`config.mk`:
```
export PLATFORM = ihp-sg13g2
export DESIGN_NAME = mem_stage_flat
export DESIGN_NICKNAME = d
export VERILOG_FILES = /design/src/rtl/mem_stage_if.sv /design/src/rtl/mem_stage.sv /design/src/flat_wrapper.sv
export SDC_FILE = /design/constraint.sdc
export NUM_CORES = 1
export LEC_CHECK = 0
export ABC_AREA = 1
export BUFFER_PORTS_ARGS = -buffer_cell sg13g2_buf_4
export CAP_MARGIN = 20
export CORE_ASPECT_RATIO = 1.75
export CORE_MARGIN = 20
export CORE_UTILIZATION = 35
export CTS_BUF_LIST = sg13g2_buf_8
export CTS_CLUSTER_DIAMETER = 40
export CTS_CLUSTER_SIZE = 8
export DETAILED_ROUTE_END_ITERATION = 8
export PLACE_DENSITY_LB_ADDON = 0.15
export SYNTH_ARGS = -nofsm -noshare
export SYNTH_HDL_FRONTEND = slang
export SYNTH_SLANG_ARGS = --single-unit
```
`constraint.sdc`:
```
create_clock -name clk -period 1.2 [get_ports clk]
set_input_delay 0.18 -clock clk [delete_from_list [all_inputs] [get_ports clk]]
set_output_delay 0.18 -clock clk [all_outputs]
set_load 0.1 [all_outputs]
```
`src/rtl/mem_stage_if.sv`:
```
// Data-memory bus between the MEM pipeline stage (master) and the data memory (slave).
// The memory raises ready for one cycle when the access completes; rdata is valid in that cycle.
interface mem_stage_if;
  logic        req;
  logic        we;
  logic [15:0] addr;
  logic [31:0] wdata;
  logic [31:0] rdata;
  logic        ready;

  modport master (output req, we, addr, wdata, input rdata, ready);
  modport slave  (input req, we, addr, wdata, output rdata, ready);
endinterface

```
`src/rtl/mem_stage.sv`:
```
// MEM pipeline stage: ALU results pass through in one cycle, loads and stores stall the
// pipeline until the data memory answers or the wait budget runs out (sticky mem_err).
module mem_stage #(
  parameter int unsigned TIMEOUT = 255
) (
  input  logic        clk,
  input  logic        rst,
  input  logic        ex_valid,
  input  logic [15:0] ex_pc,
  input  logic [31:0] ex_alu_res,
  input  logic [31:0] ex_store_data,
  input  logic [2:0]  ex_write_reg,
  input  logic        ex_write_en,
  input  logic        ex_mem_read,
  input  logic        ex_mem_write,
  output logic        stall,
  mem_stage_if.master dmem,
  output logic        wb_valid,
  output logic        wb_write_en,
  output logic        wb_mem_read,
  output logic [15:0] wb_pc,
  output logic [31:0] wb_alu_res,
  output logic [31:0] wb_mem_data,
  output logic [2:0]  wb_write_reg,
  output logic        mem_err
);

  typedef enum logic {IDLE, ACCESS} state_t;

  localparam logic [7:0] LAST_WAIT = 8'(TIMEOUT - 1);

  state_t      state;
  state_t      state_next;
  logic [7:0]  wait_cnt;
  logic [15:0] op_pc;
  logic [31:0] op_alu_res;
  logic [31:0] op_store_data;
  logic [2:0]  op_write_reg;
  logic        op_write_en;
  logic        op_store;
  logic        is_mem_op;
  logic        accept_alu;
  logic        accept_mem;
  logic        access_timeout;

  assign is_mem_op      = ex_mem_read | ex_mem_write;
  assign accept_alu     = (state == IDLE) && ex_valid && !is_mem_op;
  assign accept_mem     = (state == IDLE) && ex_valid && is_mem_op;
  assign access_timeout = (state == ACCESS) && !dmem.ready && (wait_cnt == LAST_WAIT);

  // NOTE: sequential state uses non-blocking assignments so every register samples pre-edge values.
  always_ff @(posedge clk) begin
    if (rst) state <= IDLE;
    else     state <= state_next;
  end

  // NOTE: state_next gets a default before the case, so no path can infer a latch.
  always_comb begin
    state_next = state;
    case (state)
      IDLE:    if (accept_mem) state_next = ACCESS;
      ACCESS:  if (dmem.ready || access_timeout) state_next = IDLE;
      default: state_next = IDLE;
    endcase
  end

  // The bus is driven from the latched op, so it stays stable for the whole access.
  always_comb begin
    stall      = (state == ACCESS);
    dmem.req   = (state == ACCESS);
    dmem.we    = (state == ACCESS) && op_store;
    dmem.addr  = op_alu_res[15:0];
    dmem.wdata = op_store_data;
  end

  always_ff @(posedge clk) begin
    if (rst) begin
      wait_cnt      <= '0;
      op_pc         <= '0;
      op_alu_res    <= '0;
      op_store_data <= '0;
      op_write_reg  <= '0;
      op_write_en   <= 1'b0;
      op_store      <= 1'b0;
      wb_valid      <= 1'b0;
      wb_write_en   <= 1'b0;
      wb_mem_read   <= 1'b0;
      wb_pc         <= '0;
      wb_alu_res    <= '0;
      wb_mem_data   <= '0;
      wb_write_reg  <= '0;
      mem_err       <= 1'b0;
    end else begin
      case (state)
        IDLE: begin
          wb_valid <= accept_alu;
          if (accept_alu) begin
            wb_write_en  <= ex_write_en;
            wb_mem_read  <= 1'b0;
            wb_pc        <= ex_pc;
            wb_alu_res   <= ex_alu_res;
            wb_write_reg <= ex_write_reg;
          end else begin
            wb_write_en <= 1'b0;
          end
          if (accept_mem) begin
            op_pc         <= ex_pc;
            op_alu_res    <= ex_alu_res;
            op_store_data <= ex_store_data;
            op_write_reg  <= ex_write_reg;
            op_write_en   <= ex_write_en;
            op_store      <= ex_mem_write;  // read+write together behaves as a store
            wait_cnt      <= '0;
          end
        end
        ACCESS: begin
          if (dmem.ready) begin
            wb_valid     <= 1'b1;
            wb_write_en  <= op_write_en;
            wb_mem_read  <= !op_store;
            wb_pc        <= op_pc;
            wb_alu_res   <= op_alu_res;
            wb_write_reg <= op_write_reg;
            if (!op_store) wb_mem_data <= dmem.rdata;
          end else if (wait_cnt == LAST_WAIT) begin
            wb_valid     <= 1'b1;
            wb_write_en  <= 1'b0;
            wb_mem_read  <= 1'b0;
            wb_pc        <= op_pc;
            wb_alu_res   <= op_alu_res;
            wb_write_reg <= op_write_reg;
            mem_err      <= 1'b1;
          end else begin
            wb_valid <= 1'b0;
            wait_cnt <= wait_cnt + 8'd1;
          end
        end
        default: ;
      endcase
    end
  end

endmodule

```
`src/flat_wrapper.sv`:
```
// flat-port wrapper written by rule: the top's interface ports become plain ports
module mem_stage_flat 
#(
  parameter int unsigned TIMEOUT = 255
)
  (clk, rst, ex_valid, ex_pc, ex_alu_res, ex_store_data, ex_write_reg, ex_write_en, ex_mem_read, ex_mem_write, stall, wb_valid, wb_write_en, wb_mem_read, wb_pc, wb_alu_res, wb_mem_data, wb_write_reg, mem_err, dmem_req, dmem_we, dmem_addr, dmem_wdata, dmem_rdata, dmem_ready);
  mem_stage_if dmem_i ();
  input  logic clk;
  input  logic rst;
  input  logic ex_valid;
  input  logic [15:0] ex_pc;
  input  logic [31:0] ex_alu_res;
  input  logic [31:0] ex_store_data;
  input  logic [2:0] ex_write_reg;
  input  logic ex_write_en;
  input  logic ex_mem_read;
  input  logic ex_mem_write;
  output logic stall;
  output logic wb_valid;
  output logic wb_write_en;
  output logic wb_mem_read;
  output logic [15:0] wb_pc;
  output logic [31:0] wb_alu_res;
  output logic [31:0] wb_mem_data;
  output logic [2:0] wb_write_reg;
  output logic mem_err;
  output wire logic [$bits(dmem_i.req)-1:0] dmem_req;
  output wire logic [$bits(dmem_i.we)-1:0] dmem_we;
  output wire logic [$bits(dmem_i.addr)-1:0] dmem_addr;
  output wire logic [$bits(dmem_i.wdata)-1:0] dmem_wdata;
  input wire logic [$bits(dmem_i.rdata)-1:0] dmem_rdata;
  input wire logic [$bits(dmem_i.ready)-1:0] dmem_ready;
  assign dmem_req = dmem_i.req;
  assign dmem_we = dmem_i.we;
  assign dmem_addr = dmem_i.addr;
  assign dmem_wdata = dmem_i.wdata;
  assign dmem_i.rdata = dmem_rdata;
  assign dmem_i.ready = dmem_ready;
  mem_stage #(.TIMEOUT(TIMEOUT)) u_core (.clk(clk), .rst(rst), .ex_valid(ex_valid), .ex_pc(ex_pc), .ex_alu_res(ex_alu_res), .ex_store_data(ex_store_data), .ex_write_reg(ex_write_reg), .ex_write_en(ex_write_en), .ex_mem_read(ex_mem_read), .ex_mem_write(ex_mem_write), .stall(stall), .dmem(dmem_i), .wb_valid(wb_valid), .wb_write_en(wb_write_en), .wb_mem_read(wb_mem_read), .wb_pc(wb_pc), .wb_alu_res(wb_alu_res), .wb_mem_data(wb_mem_data), .wb_write_reg(wb_write_reg), .mem_err(mem_err));
endmodule
```
==> impl_metrics.py, run 1 <==
metrics = {
    "timing": {
        "hold_viol_final": 0,
        "setup_viol": 0,
        "fin_worst_skew_ps": 6.82,
        "tightest_slew_ps": 255,
        "final.min_clock_period_ps": 1150,
        "report.final.slew_viol_count": 0,
        "hold_slack_ps": 41.7,
        "rsz0062_at_grt": "true",
        "fin_crit_sh": 0.960,
        "fmax_mhz": 868,
        "drv_fanout": 1,
        "relSlewSlack": 0.898,
    },
    "power_and_ir_drop": {
        "p_sw_frac": 0.241,
        "intPower_mw": 12.8,
        "p_leak_nw": 1560,
        "p_clk_frac": 0.285,
        "seqPwrFrac": 0.529,
        "ir_drop_mv": 12.7,
        "p_sw_mw": 4.06,
        "comb_power_share": 0.186,
        "p_per_area_nw_per_um2": 736,
    },
    "drt": {
        "wl_metal2_um": 18400,
        "ant_nets": 0,
        "routed-wl-metal3_um": 16900,
        "viasPerCell": 4.83,
        "drtIter0Drc": 261,
        "drc": 0,
        "wl_metal4_um": 429,
        "wire_per_inst_um": 23.7,
        "wirelength_um": 35700,
        "num_vias": 7274,
        "top_layer": "Metal5",
        "first_pass_iters": 4,
    },
    "placement": {
        "gp_congestion": 0.571,
        "io_buffers": 259,
        "dp_hpwl_um": 29100,
        "place_inst": 1437,
    },
    "status": {
        "violations": "max-fanout violations",
        "status": "finished, violations left",
    },
    "worst_setup_path": {
        "cp_cell_sequence": "buf_8 -> nor2b_2 -> nand2b_1 -> nand2_2 -> nand2_2 -> buf_8 -> inv_16 -> buf_8 -> buf_16 -> nor2_2 -> nor3_2",
        "reg2reg_to": "u_core.wb_alu_res[8]",
        "slowest_stage": "dfrbpq_2",
        "reg2reg_slack_ps": 50,
        "cp.arrival_ps": 1340,
        "crit_buf_inv": 5,
        "path_common_cell": "buf_8",
        "r2r_cells": 11,
        "critPathMaxStageDelay_ps": 210,
        "crit_required_ps": 1390,
        "start_kind": "register",
        "crit_fanout": 8,
        "crit_path_end_kind": "register",
        "crit_type": "reg -> reg",
        "crit_family": "buffers and inverters",
        "reg2reg_from": "u_core.dmem.req",
    },
    "synth": {
        "yosysWarnings": 1,
        "synth_area_um2": 16100,
        "synth_compound_area_frac": 0.165,
        "synth_area_leaders": "dfrbpq_1 55%, o21ai_1 9.5%, a21oi_1 6.9%",
        "ys_types": 26,
        "synth-simple-area-share": 0.165,
        "synthFlopType": "dfrbpq_1",
        "synth.top_cell.area_share": 0.552,
        "synth_xor_area_frac": 0,
        "synth_comb_area_leader": "compound AO/OA/AOI/OAI gates",
        "yosysSeqAreaShare": 0.552,
        "synth_top_area_cell": "dfrbpq_1",
        "synth_seq_cells": 181,
        "synth.avg_cell_area_um2": 16.8,
        "postSynthCellCount": 957,
        "synth_mux_area_frac": 0,
    },
    "floorplan": {
        "rows": 74,
        "die_h_um": 323,
        "die_w_um": 202,
        "io_pins": 260,
        "start_util": 0.355,
        "core-area_um2": 45200,
        "die_area_um2": 65300,
        "taps": 0,
    },
    "clock_tree": {
        "cts_tree": "built",
        "clock_sinks": 181,
        "clock_latency_ps": 320,
        "cts_made_buffers": 49,
        "cts.path.max_buffers": 3,
        "path_clk_slew_ps": 30,
        "htree_levels": 5,
        "root_buffer": "buf_8",
    },
    "finish": {
        "antennaDiodeCount": 0,
        "final.fill_count": 2639,
        "final_common_cell": "buf_4",
        "drive_gt1_frac": 0.339,
        "final_cell_mix": "269 x buf_4, 181 x tiehi, 179 x dfrbpq_1, 169 x o21ai_1, 135 x inv_1",
        "seq_area_um2": 8870,
        "nets": 1618,
        "layout.cells.non_filler": 1505,
        "syn2layout_area_growth_pct": 42.4,
        "multiInputGateArea_um2": 5360,
    },
    "global_routing": {
        "antenna_found_initial": 0,
        "grt_pass1_vias": 7677,
        "grt-ovfl-total": 0,
        "grt_pass1_wl_um": 53800,
        "grt_max_degree": 17,
        "track_usage": 0.0740,
    },
    "hold_path": {
        "min-delay-path-class": "in -> reg",
        "hold_depth": 2,
        "worstHoldStart": "rst",
        "hold_path_end": "u_core.wb_alu_res[1]",
    },
    "run": {
        "drv_cap": 0,
    },
}
-- synthesized netlist by cell type, types with 2 or more instances --
master    count
a21oi_1     123
buf_1        39
buf_16        6
buf_2        23
buf_4         8
buf_8        11
dfrbpq_1    181
inv_1       125
inv_4         2
nand2_1      70
nand2_2       6
nand3_1       9
nor2_1       68
nor2_2       56
nor3_1        2
nor3_2       50
o21ai_1     169
-- layer usage --
layer	vias to the layer above	GRT usage
Metal3	61	0.125
Metal4	2	0.00130
Metal2	3070	0.176
Metal1	4141	-
Metal5	-	0
-- timing repair --
action                                 in CTS  in global routing
setup endpoints to repair                  11                 64
resized for setup                          10                 41
endpoints found under the hold margin       0                  1
setup buffers                               3                  4
hold buffers                                0                  1
pin swaps                                   2                  5
-- worst reg2reg max path, stage delays in order, from the launching register on --
cell,delay [ps]
dfrbpq_2,210
buf_8,100
nor2b_2,70
nand2b_1,90
nand2_2,50
nand2_2,90
buf_8,120
inv_16,40
buf_8,90
buf_16,80
nor2_2,30
nor3_2,70
-- through the flow --
stage / setup WS [ps] / area (um^2) / utilization / total power, mW / TNS [ps]
floorplan: 13.9 / 17400 / - / 11.1 / 0
global placement: -16.3 / 21300 / 0.471 / 12.0 / -99.6
detailed placement: -19.1 / 21300 / 0.471 / 12.1 / -55.3
CTS: -5.87 / 22600 / 0.499 / 16.9 / -15.6
global route: -42.3 / 22900 / 0.506 / 17.5 / -759
finish: 48.3 / 22900 / 0.506 / 16.8 / 0
-- worst max-delay path by stage --
| stage | start | to | slack [ps] | cells after the start |
|---|---|---|---|---|
| floorplan | u_core.dmem.req | dmem_we | 10 | 5 |
| global placement | ex_mem_write | u_core.wb_pc[3] | -20 | 9 |
| detailed placement | ex_mem_write | u_core.wb_pc[11] | -20 | 11 |
| CTS | u_core.dmem.req | dmem_we | -6 | 5 |
| global route | u_core.dmem.req | u_core.wb_alu_res[8] | -40 | 11 |
| finish | u_core.dmem.req | u_core.wb_alu_res[8] | 50 | 11 |
-- area by class of cell --
class | instances | area share
timing repair buffer | 395 | 0.234
multi-input combinational | 558 | 0.234
clock inverter | 11 | 0.00262
inverter | 130 | 0.0335
sequential | 181 | 0.388
clock buffer | 49 | 0.0505
tie | 181 | 0.0574
-- power groups by stage --
stage / Combinational [mW] / Sequential, mW / Clock [mW]
after floorplan: 1.12 / 9.99 / 0
after global placement: 3.05 / 8.99 / 0
after detailed placement: 3.06 / 8.99 / 0
after CTS: 3.09 / 8.92 / 4.92
after global routing: 3.34 / 8.95 / 5.19
final: 3.13 / 8.92 / 4.80
-- kinds of logic (layout without fill, tap and decap cells) --
kind of cell           after synthesis  after routing
other                                1            181
AO/OA/AOI/OAI                      292            292
buffers and inverters              217            585
AND/OR/NAND/NOR                    266            266
flip-flops                         181            181
Power figures use the tool's default switching activity.
==> inputs of run 2 (changes only) <==
- PLACE_DENSITY: unset -> 0.53
- PLACE_DENSITY_LB_ADDON: 0.15 -> unset
- TNS_END_PERCENT: unset -> 50
==> run 2 against run 1 <==
  * The run still ends with max-fanout violations unresolved
  * Worst setup slack improved by 11 ps
  * First-iteration DRC count decreased by 12%
  * Non-clock buffer count grew 15
  * Flip-flop and latch count stayed put
  * Die area did not move
  * Sequential power barely moved
  * Clock skew fell by 1.9 ps
  * Combinational power hardly changed
  * Register-to-register slack about the same
  * Sequential share of layout area is 0.084 points lower
  * Via count is 0.80% higher
  * Critical path type unchanged
  * Largest power group unchanged
==> impl_metrics.py, run 2 (same netlist as run 1, synthesis figures left out) <==
metrics = {
    "floorplan": {
        "taps": 0,
        "start_util": 0.355,
        "rows": 74,
        "die_h_um": 323,
        "core-area_um2": 45200,
        "io_pins": 260,
        "die_area_um2": 65300,
        "die_w_um": 202,
    },
    "clock_tree": {
        "path_clk_slew_ps": 30,
        "cts.path.max_buffers": 3,
        "root_buffer": "buf_8",
        "htree_levels": 5,
        "cts_tree": "built",
        "cts_made_buffers": 49,
        "clock_latency_ps": 320,
        "clock_sinks": 181,
    },
    "drt": {
        "wl_metal4_um": 717,
        "num_vias": 7332,
        "first_pass_iters": 4,
        "drc": 0,
        "routed-wl-metal3_um": 17200,
        "wl_metal2_um": 18300,
        "wire_per_inst_um": 23.8,
        "ant_nets": 0,
        "wirelength_um": 36200,
        "viasPerCell": 4.82,
        "drtIter0Drc": 229,
    },
    "placement": {
        "io_buffers": 259,
        "dpl-instance-area_um2": 21300,
        "gp_congestion": 0.579,
        "place_inst": 1441,
        "dp_slack_ps": -62.7,
        "dp_hpwl_um": 29800,
    },
    "finish": {
        "antennaDiodeCount": 0,
        "drive_gt1_frac": 0.326,
        "multiInputGateArea_um2": 5330,
        "final.fill_count": 2692,
        "final_cell_mix": "270 x buf_4, 181 x tiehi, 176 x dfrbpq_1, 169 x o21ai_1, 135 x inv_1",
        "nets": 1633,
        "final_common_cell": "buf_4",
        "syn2layout_area_growth_pct": 42.8,
        "layout.cells.non_filler": 1520,
        "seq_area_um2": 8880,
        "finalInstanceArea_um2": 22900,
    },
    "hold_path": {
        "hold_depth": 2,
        "min-delay-path-class": "in -> reg",
        "worstHoldStart": "rst",
    },
    "worst_setup_path": {
        "startpoint": "u_core.dmem.req",
        "crit_type": "reg -> reg",
        "crit_fanout": 6,
        "r2r_cells": 12,
        "path_depth": 12,
        "crit_buf_inv": 7,
        "crit_path_end_kind": "register",
        "crit_required_ps": 1390,
        "cp.arrival_ps": 1330,
        "cp_cell_sequence": "inv_8 -> nor2_2 -> nand2_2 -> buf_1 -> buf_1 -> buf_1 -> buf_1 -> buf_1 -> buf_1 -> nor2b_1 -> nor2_1 -> nor2_1",
        "start_kind": "register",
        "critPathMaxStageDelay_ps": 240,
        "path_common_cell": "buf_1",
        "slowest_stage": "dfrbpq_2",
        "reg2reg_from": "u_core.dmem.req",
        "crit_family": "buffers and inverters",
    },
    "timing": {
        "drv_fanout": 1,
        "relSlewSlack": 0.898,
        "hold_slack_ps": 32.7,
        "finalWorstSetupSlack_ps": 59.6,
        "final.min_clock_period_ps": 1140,
        "fin_worst_skew_ps": 4.97,
        "setup_viol": 0,
        "tightest_slew_ps": 257,
        "hold_viol_final": 0,
        "rsz0062_at_grt": "true",
        "report.final.slew_viol_count": 0,
        "fmax_mhz": 877,
        "fin_crit_sh": 0.950,
        "finalSetupTns_ps": 0,
    },
    "status": {
        "violations": "max-fanout violations",
        "status": "finished, violations left",
    },
    "run": {
        "drv_cap": 0,
    },
    "power_and_ir_drop": {
        "p_sw_frac": 0.241,
        "p_leak_nw": 1540,
        "seqPwrFrac": 0.528,
        "ir_drop_mv": 9.10,
        "p_sw_mw": 4.06,
        "p_per_area_nw_per_um2": 735,
        "comb_power_share": 0.186,
        "intPower_mw": 12.8,
        "p_clk_frac": 0.285,
    },
    "global_routing": {
        "use_metal2": 0.180,
        "grtUsagemetal4": 0,
        "grt_max_degree": 17,
        "track_usage": 0.0757,
        "grt_pass1_wl_um": 55000,
        "antenna_found_initial": 0,
        "busiest_layer": "Metal2",
        "grt_pass1_vias": 7882,
        "grt-ovfl-total": 0,
        "grt_util_metal3": 0.129,
    },
}
==> run 2: path summary, 6_finish.rpt <==
path / endpoint / slack (ps)
max: u_core.wb_write_en / 60
min: u_core.wb_pc[10] / 30
max reg2reg: u_core.wb_write_en / 60
min reg2reg: u_core.wb_mem_data[10] / 290
==> run 2: layout make-up <==
cell class / count / area share
multi-input combinational: 558 / 0.232
clock buffer: 49 / 0.0504
sequential: 181 / 0.387
clock inverter: 11 / 0.00261
inverter: 130 / 0.0333
tie: 181 / 0.0572
timing repair buffer: 410 / 0.238
==> run 2: repair_timing <==
item                       in CTS  in global routing
setup endpoints to repair      17                 54
gates resized for setup         5                 36
pin swaps                       2                  5
setup buffers                   0                 19
hold buffers                    0                  0
==> run 2: routing by layer <==
| layer | up-vias | share of wire |
|---|---|---|
| Metal2 | 3107 | 0.51 |
| Metal3 | 69 | 0.47 |
| Metal5 | - | 0 |
| Metal1 | 4156 | - |
| Metal4 | 0 | 0.020 |
==> run 2: power groups by stage <==
| stage | sequential, mW | combinational, mW | clock [mW] |
|---|---|---|---|
| after detailed placement | 8.99 | 3.07 | 0 |
| final | 8.91 | 3.14 | 4.81 |
| after global placement | 8.98 | 3.06 | 0 |
| after floorplan | 9.99 | 1.12 | 0 |
| after global routing | 8.95 | 3.36 | 5.22 |
| after CTS | 8.92 | 3.08 | 4.93 |
==> run 2: through the flow <==
stage | total power, mW | utilization
floorplan | 11.1 | -
global placement | 12.0 | 0.471
detailed placement | 12.1 | 0.471
CTS | 16.9 | 0.498
global route | 17.5 | 0.507
finish | 16.9 | 0.507
==> run 2: worst register-to-register path, stage delays in order (launching register included) <==
cell,delay (ps)
dfrbpq_2,240
inv_8,60
nor2_2,80
nand2_2,90
buf_1,80
buf_1,60
buf_1,70
buf_1,60
buf_1,60
buf_1,60
nor2b_1,50
nor2_1,50
nor2_1,60
==> inputs of run 3 (changes only) <==
- ABC_AREA: 1 -> unset
- PLACE_DENSITY: 0.53 -> 0.54
- RECOVER_POWER: unset -> 50
==> run 3 against run 2 <==
  * The run ends with max-fanout violations, negative setup slack unresolved
  * Count of clock-buffer cells in the layout stayed put
  * Area after synthesis is 7.5% lower
  * Core utilization is 0.39 points lower
  * Final area is 8.5% lower
  * Register-to-register slack worse by 90 ps
  * Via count is 1.9% lower
  * Routed wire length is 0.84% higher
  * Critical path type unchanged
  * Highest routed layer unchanged
==> impl_metrics.py, run 3 <==
metrics = {
    "timing": {
        "drv_fanout": 1,
        "rsz0062_at_grt": "true",
        "report.final.slew_viol_count": 0,
        "hold_viol_final": 0,
        "fin_crit_sh": 1.02,
        "final.min_clock_period_ps": 1230,
        "fmax_mhz": 813,
        "tightest_slew_ps": 464,
        "setup_viol": 3,
        "fin_worst_skew_ps": 5.53,
        "relSlewSlack": 0.815,
        "finalWorstSetupSlack_ps": -29.5,
    },
    "drt": {
        "drtIter0Drc": 353,
        "wire_per_inst_um": 25.4,
        "num_vias": 7193,
        "viasPerCell": 5.00,
        "first_pass_iters": 4,
        "ant_nets": 0,
        "drc": 0,
        "wirelength_um": 36500,
    },
    "power_and_ir_drop": {
        "p_per_area_nw_per_um2": 739,
        "p_leak_nw": 1390,
        "ir_drop_mv": 24.7,
    },
    "synth": {
        "synthFlopType": "dfrbpq_1",
        "yosysMostFrequentCell": "nand2_1",
        "synth_top_area_cell": "dfrbpq_1",
        "synth_area_leaders": "dfrbpq_1 60%, nand2_1 12%, a21oi_1 7.6%",
        "ys_types": 32,
        "postSynthCellCount": 888,
        "yosysWarnings": 1,
        "synth.top_cell.area_share": 0.596,
        "synth.avg_cell_area_um2": 16.7,
        "synth_seq_cells": 181,
        "yosysSeqAreaShare": 0.596,
        "synthTopCellsByCount": "238 x nand2_1, 181 x dfrbpq_1, 125 x a21oi_1, 106 x inv_1, 63 x buf_1",
        "synth_area_um2": 14900,
    },
    "hold_path": {
        "hold_depth": 3,
        "min-delay-path-class": "in -> reg",
        "worstHoldStart": "dmem_rdata[10]",
        "hold_path_end": "u_core.wb_mem_data[10]",
    },
    "placement": {
        "dp_hpwl_um": 30400,
        "dpl-instance-area_um2": 20400,
        "gp_congestion": 0.593,
        "io_buffers": 259,
    },
    "global_routing": {
        "grt_pass1_wl_um": 55700,
        "grt_pass1_vias": 7765,
        "grt-ovfl-total": 0,
        "grt_max_degree": 17,
        "track_usage": 0.0808,
        "antenna_found_initial": 0,
    },
    "floorplan": {
        "rows": 71,
        "taps": 0,
        "die_h_um": 313,
        "die_w_um": 196,
        "die_area_um2": 61200,
        "io_pins": 260,
        "start_util": 0.356,
        "core-area_um2": 41700,
    },
    "worst_setup_path": {
        "crit_family": "simple AND/OR/NAND/NOR gates",
        "reg2reg_slack_ps": -30,
        "crit_fanout": 7,
        "critPathMaxStageDelay_ps": 220,
        "crit_path_end_kind": "register",
        "start_kind": "register",
        "slowest_stage": "or3_2",
        "r2r_cells": 7,
        "cp.arrival_ps": 1400,
        "reg2reg_to": "u_core.wb_alu_res[7]",
        "crit_type": "reg -> reg",
        "cp_cell_sequence": "nand4_1 -> or3_2 -> a21o_2 -> buf_8 -> buf_1 -> buf_1 -> a221oi_1",
        "crit_buf_inv": 3,
        "path_common_cell": "buf_1",
        "reg2reg_from": "u_core.wait_cnt[3]",
        "crit_required_ps": 1370,
    },
    "clock_tree": {
        "clock_sinks": 181,
        "cts_made_buffers": 49,
        "cts.path.max_buffers": 3,
        "htree_levels": 5,
        "root_buffer": "buf_8",
        "path_clk_slew_ps": 30,
        "clock_latency_ps": 310,
        "cts_tree": "built",
    },
    "finish": {
        "finalInstanceArea_um2": 21000,
        "final_common_cell": "nand2_1",
        "final.fill_count": 2550,
        "finalCoreUtilization": 0.503,
        "drive_gt1_frac": 0.203,
        "syn2layout_area_growth_pct": 41.3,
        "seq_area_um2": 8870,
        "final_cell_mix": "238 x nand2_1, 181 x tiehi, 180 x dfrbpq_1, 162 x buf_1, 136 x buf_4",
        "antennaDiodeCount": 0,
        "multiInputGateArea_um2": 4610,
        "nets": 1553,
    },
    "status": {
        "status": "finished, violations left",
        "violations": "max-fanout violations, negative setup slack",
    },
    "run": {
        "drv_cap": 0,
    },
}
==> run 3: what timing repair did <==
action,in CTS,in global routing
pin swaps,1,9
gates cloned,0,0
hold buffers,0,1
endpoints found under the setup margin,5,90
setup buffers,0,7
gates resized for setup,1,18
endpoints found under the hold margin,0,1
==> run 3: logic make-up after synthesis <==
kind of cell,synth area share
XOR/XNOR,0.00488
AND/OR/NAND/NOR,0.142
buffers and inverters,0.0941
AO/OA/AOI/OAI,0.162
flip-flops,0.596
other,0.000488
==> run 3: layer usage <==
metal	GRT usage	part of all wire	wire length (um)
Metal2	0.197	0.52	19000
Metal3	0.133	0.47	17300
Metal4	0	0.0073	265
Metal5	0	0	0
==> run 3: layout make-up <==
cell class | count | area share
sequential | 181 | 0.422
multi-input combinational | 515 | 0.219
clock buffer | 49 | 0.0550
clock inverter | 11 | 0.00285
inverter | 106 | 0.0275
timing repair buffer | 397 | 0.211
tie | 181 | 0.0625
==> run 3: stage by stage <==
| stage | cells | hold slack (ps) | TNS [ps] | setup slack, ps | total power, mW |
|---|---|---|---|---|---|
| finish | 1440 | 39.1 | -35.7 | -29.5 | 15.5 |
| global route | 1440 | 4.74 | -1050 | -71.5 | 16.1 |
| CTS | 1432 | 8.93 | 0 | 3.02 | 15.8 |
| detailed placement | 1372 | 289 | -386 | -23.0 | 11.0 |
| global placement | 1372 | 283 | -312 | -25.0 | 11.0 |
| floorplan | 1068 | 277 | 0 | 0.666 | 10.1 |
==> run 3: power by group <==
part	total, mW	switching, mW	internal [mW]
sequential	8.69	0.111	8.58
combinational	2.08	1.47	0.603
clock	4.76	1.74	3.02
==> run 3: worst reg2reg max path: stages, from the launching register on <==
cell	delay, ps
dfrbpq_1	180
nand4_1	140
or3_2	220
a21o_2	170
buf_8	110
buf_1	80
buf_1	70
a221oi_1	110
==> run 3: worst max-delay path by stage <==
stage                       startpoint  cells after the start                     to  slack [ps]
floorplan              u_core.dmem.req                      5     u_core.wait_cnt[5]         0.7
global placement              ex_valid                      7       u_core.op_pc[10]         -20
detailed placement            ex_valid                      7       u_core.op_pc[11]         -20
CTS                 u_core.wait_cnt[6]                      6  u_core.wb_alu_res[26]           3
global route        u_core.wait_cnt[3]                      7   u_core.wb_alu_res[7]         -70
finish              u_core.wait_cnt[3]                      7   u_core.wb_alu_res[7]         -30
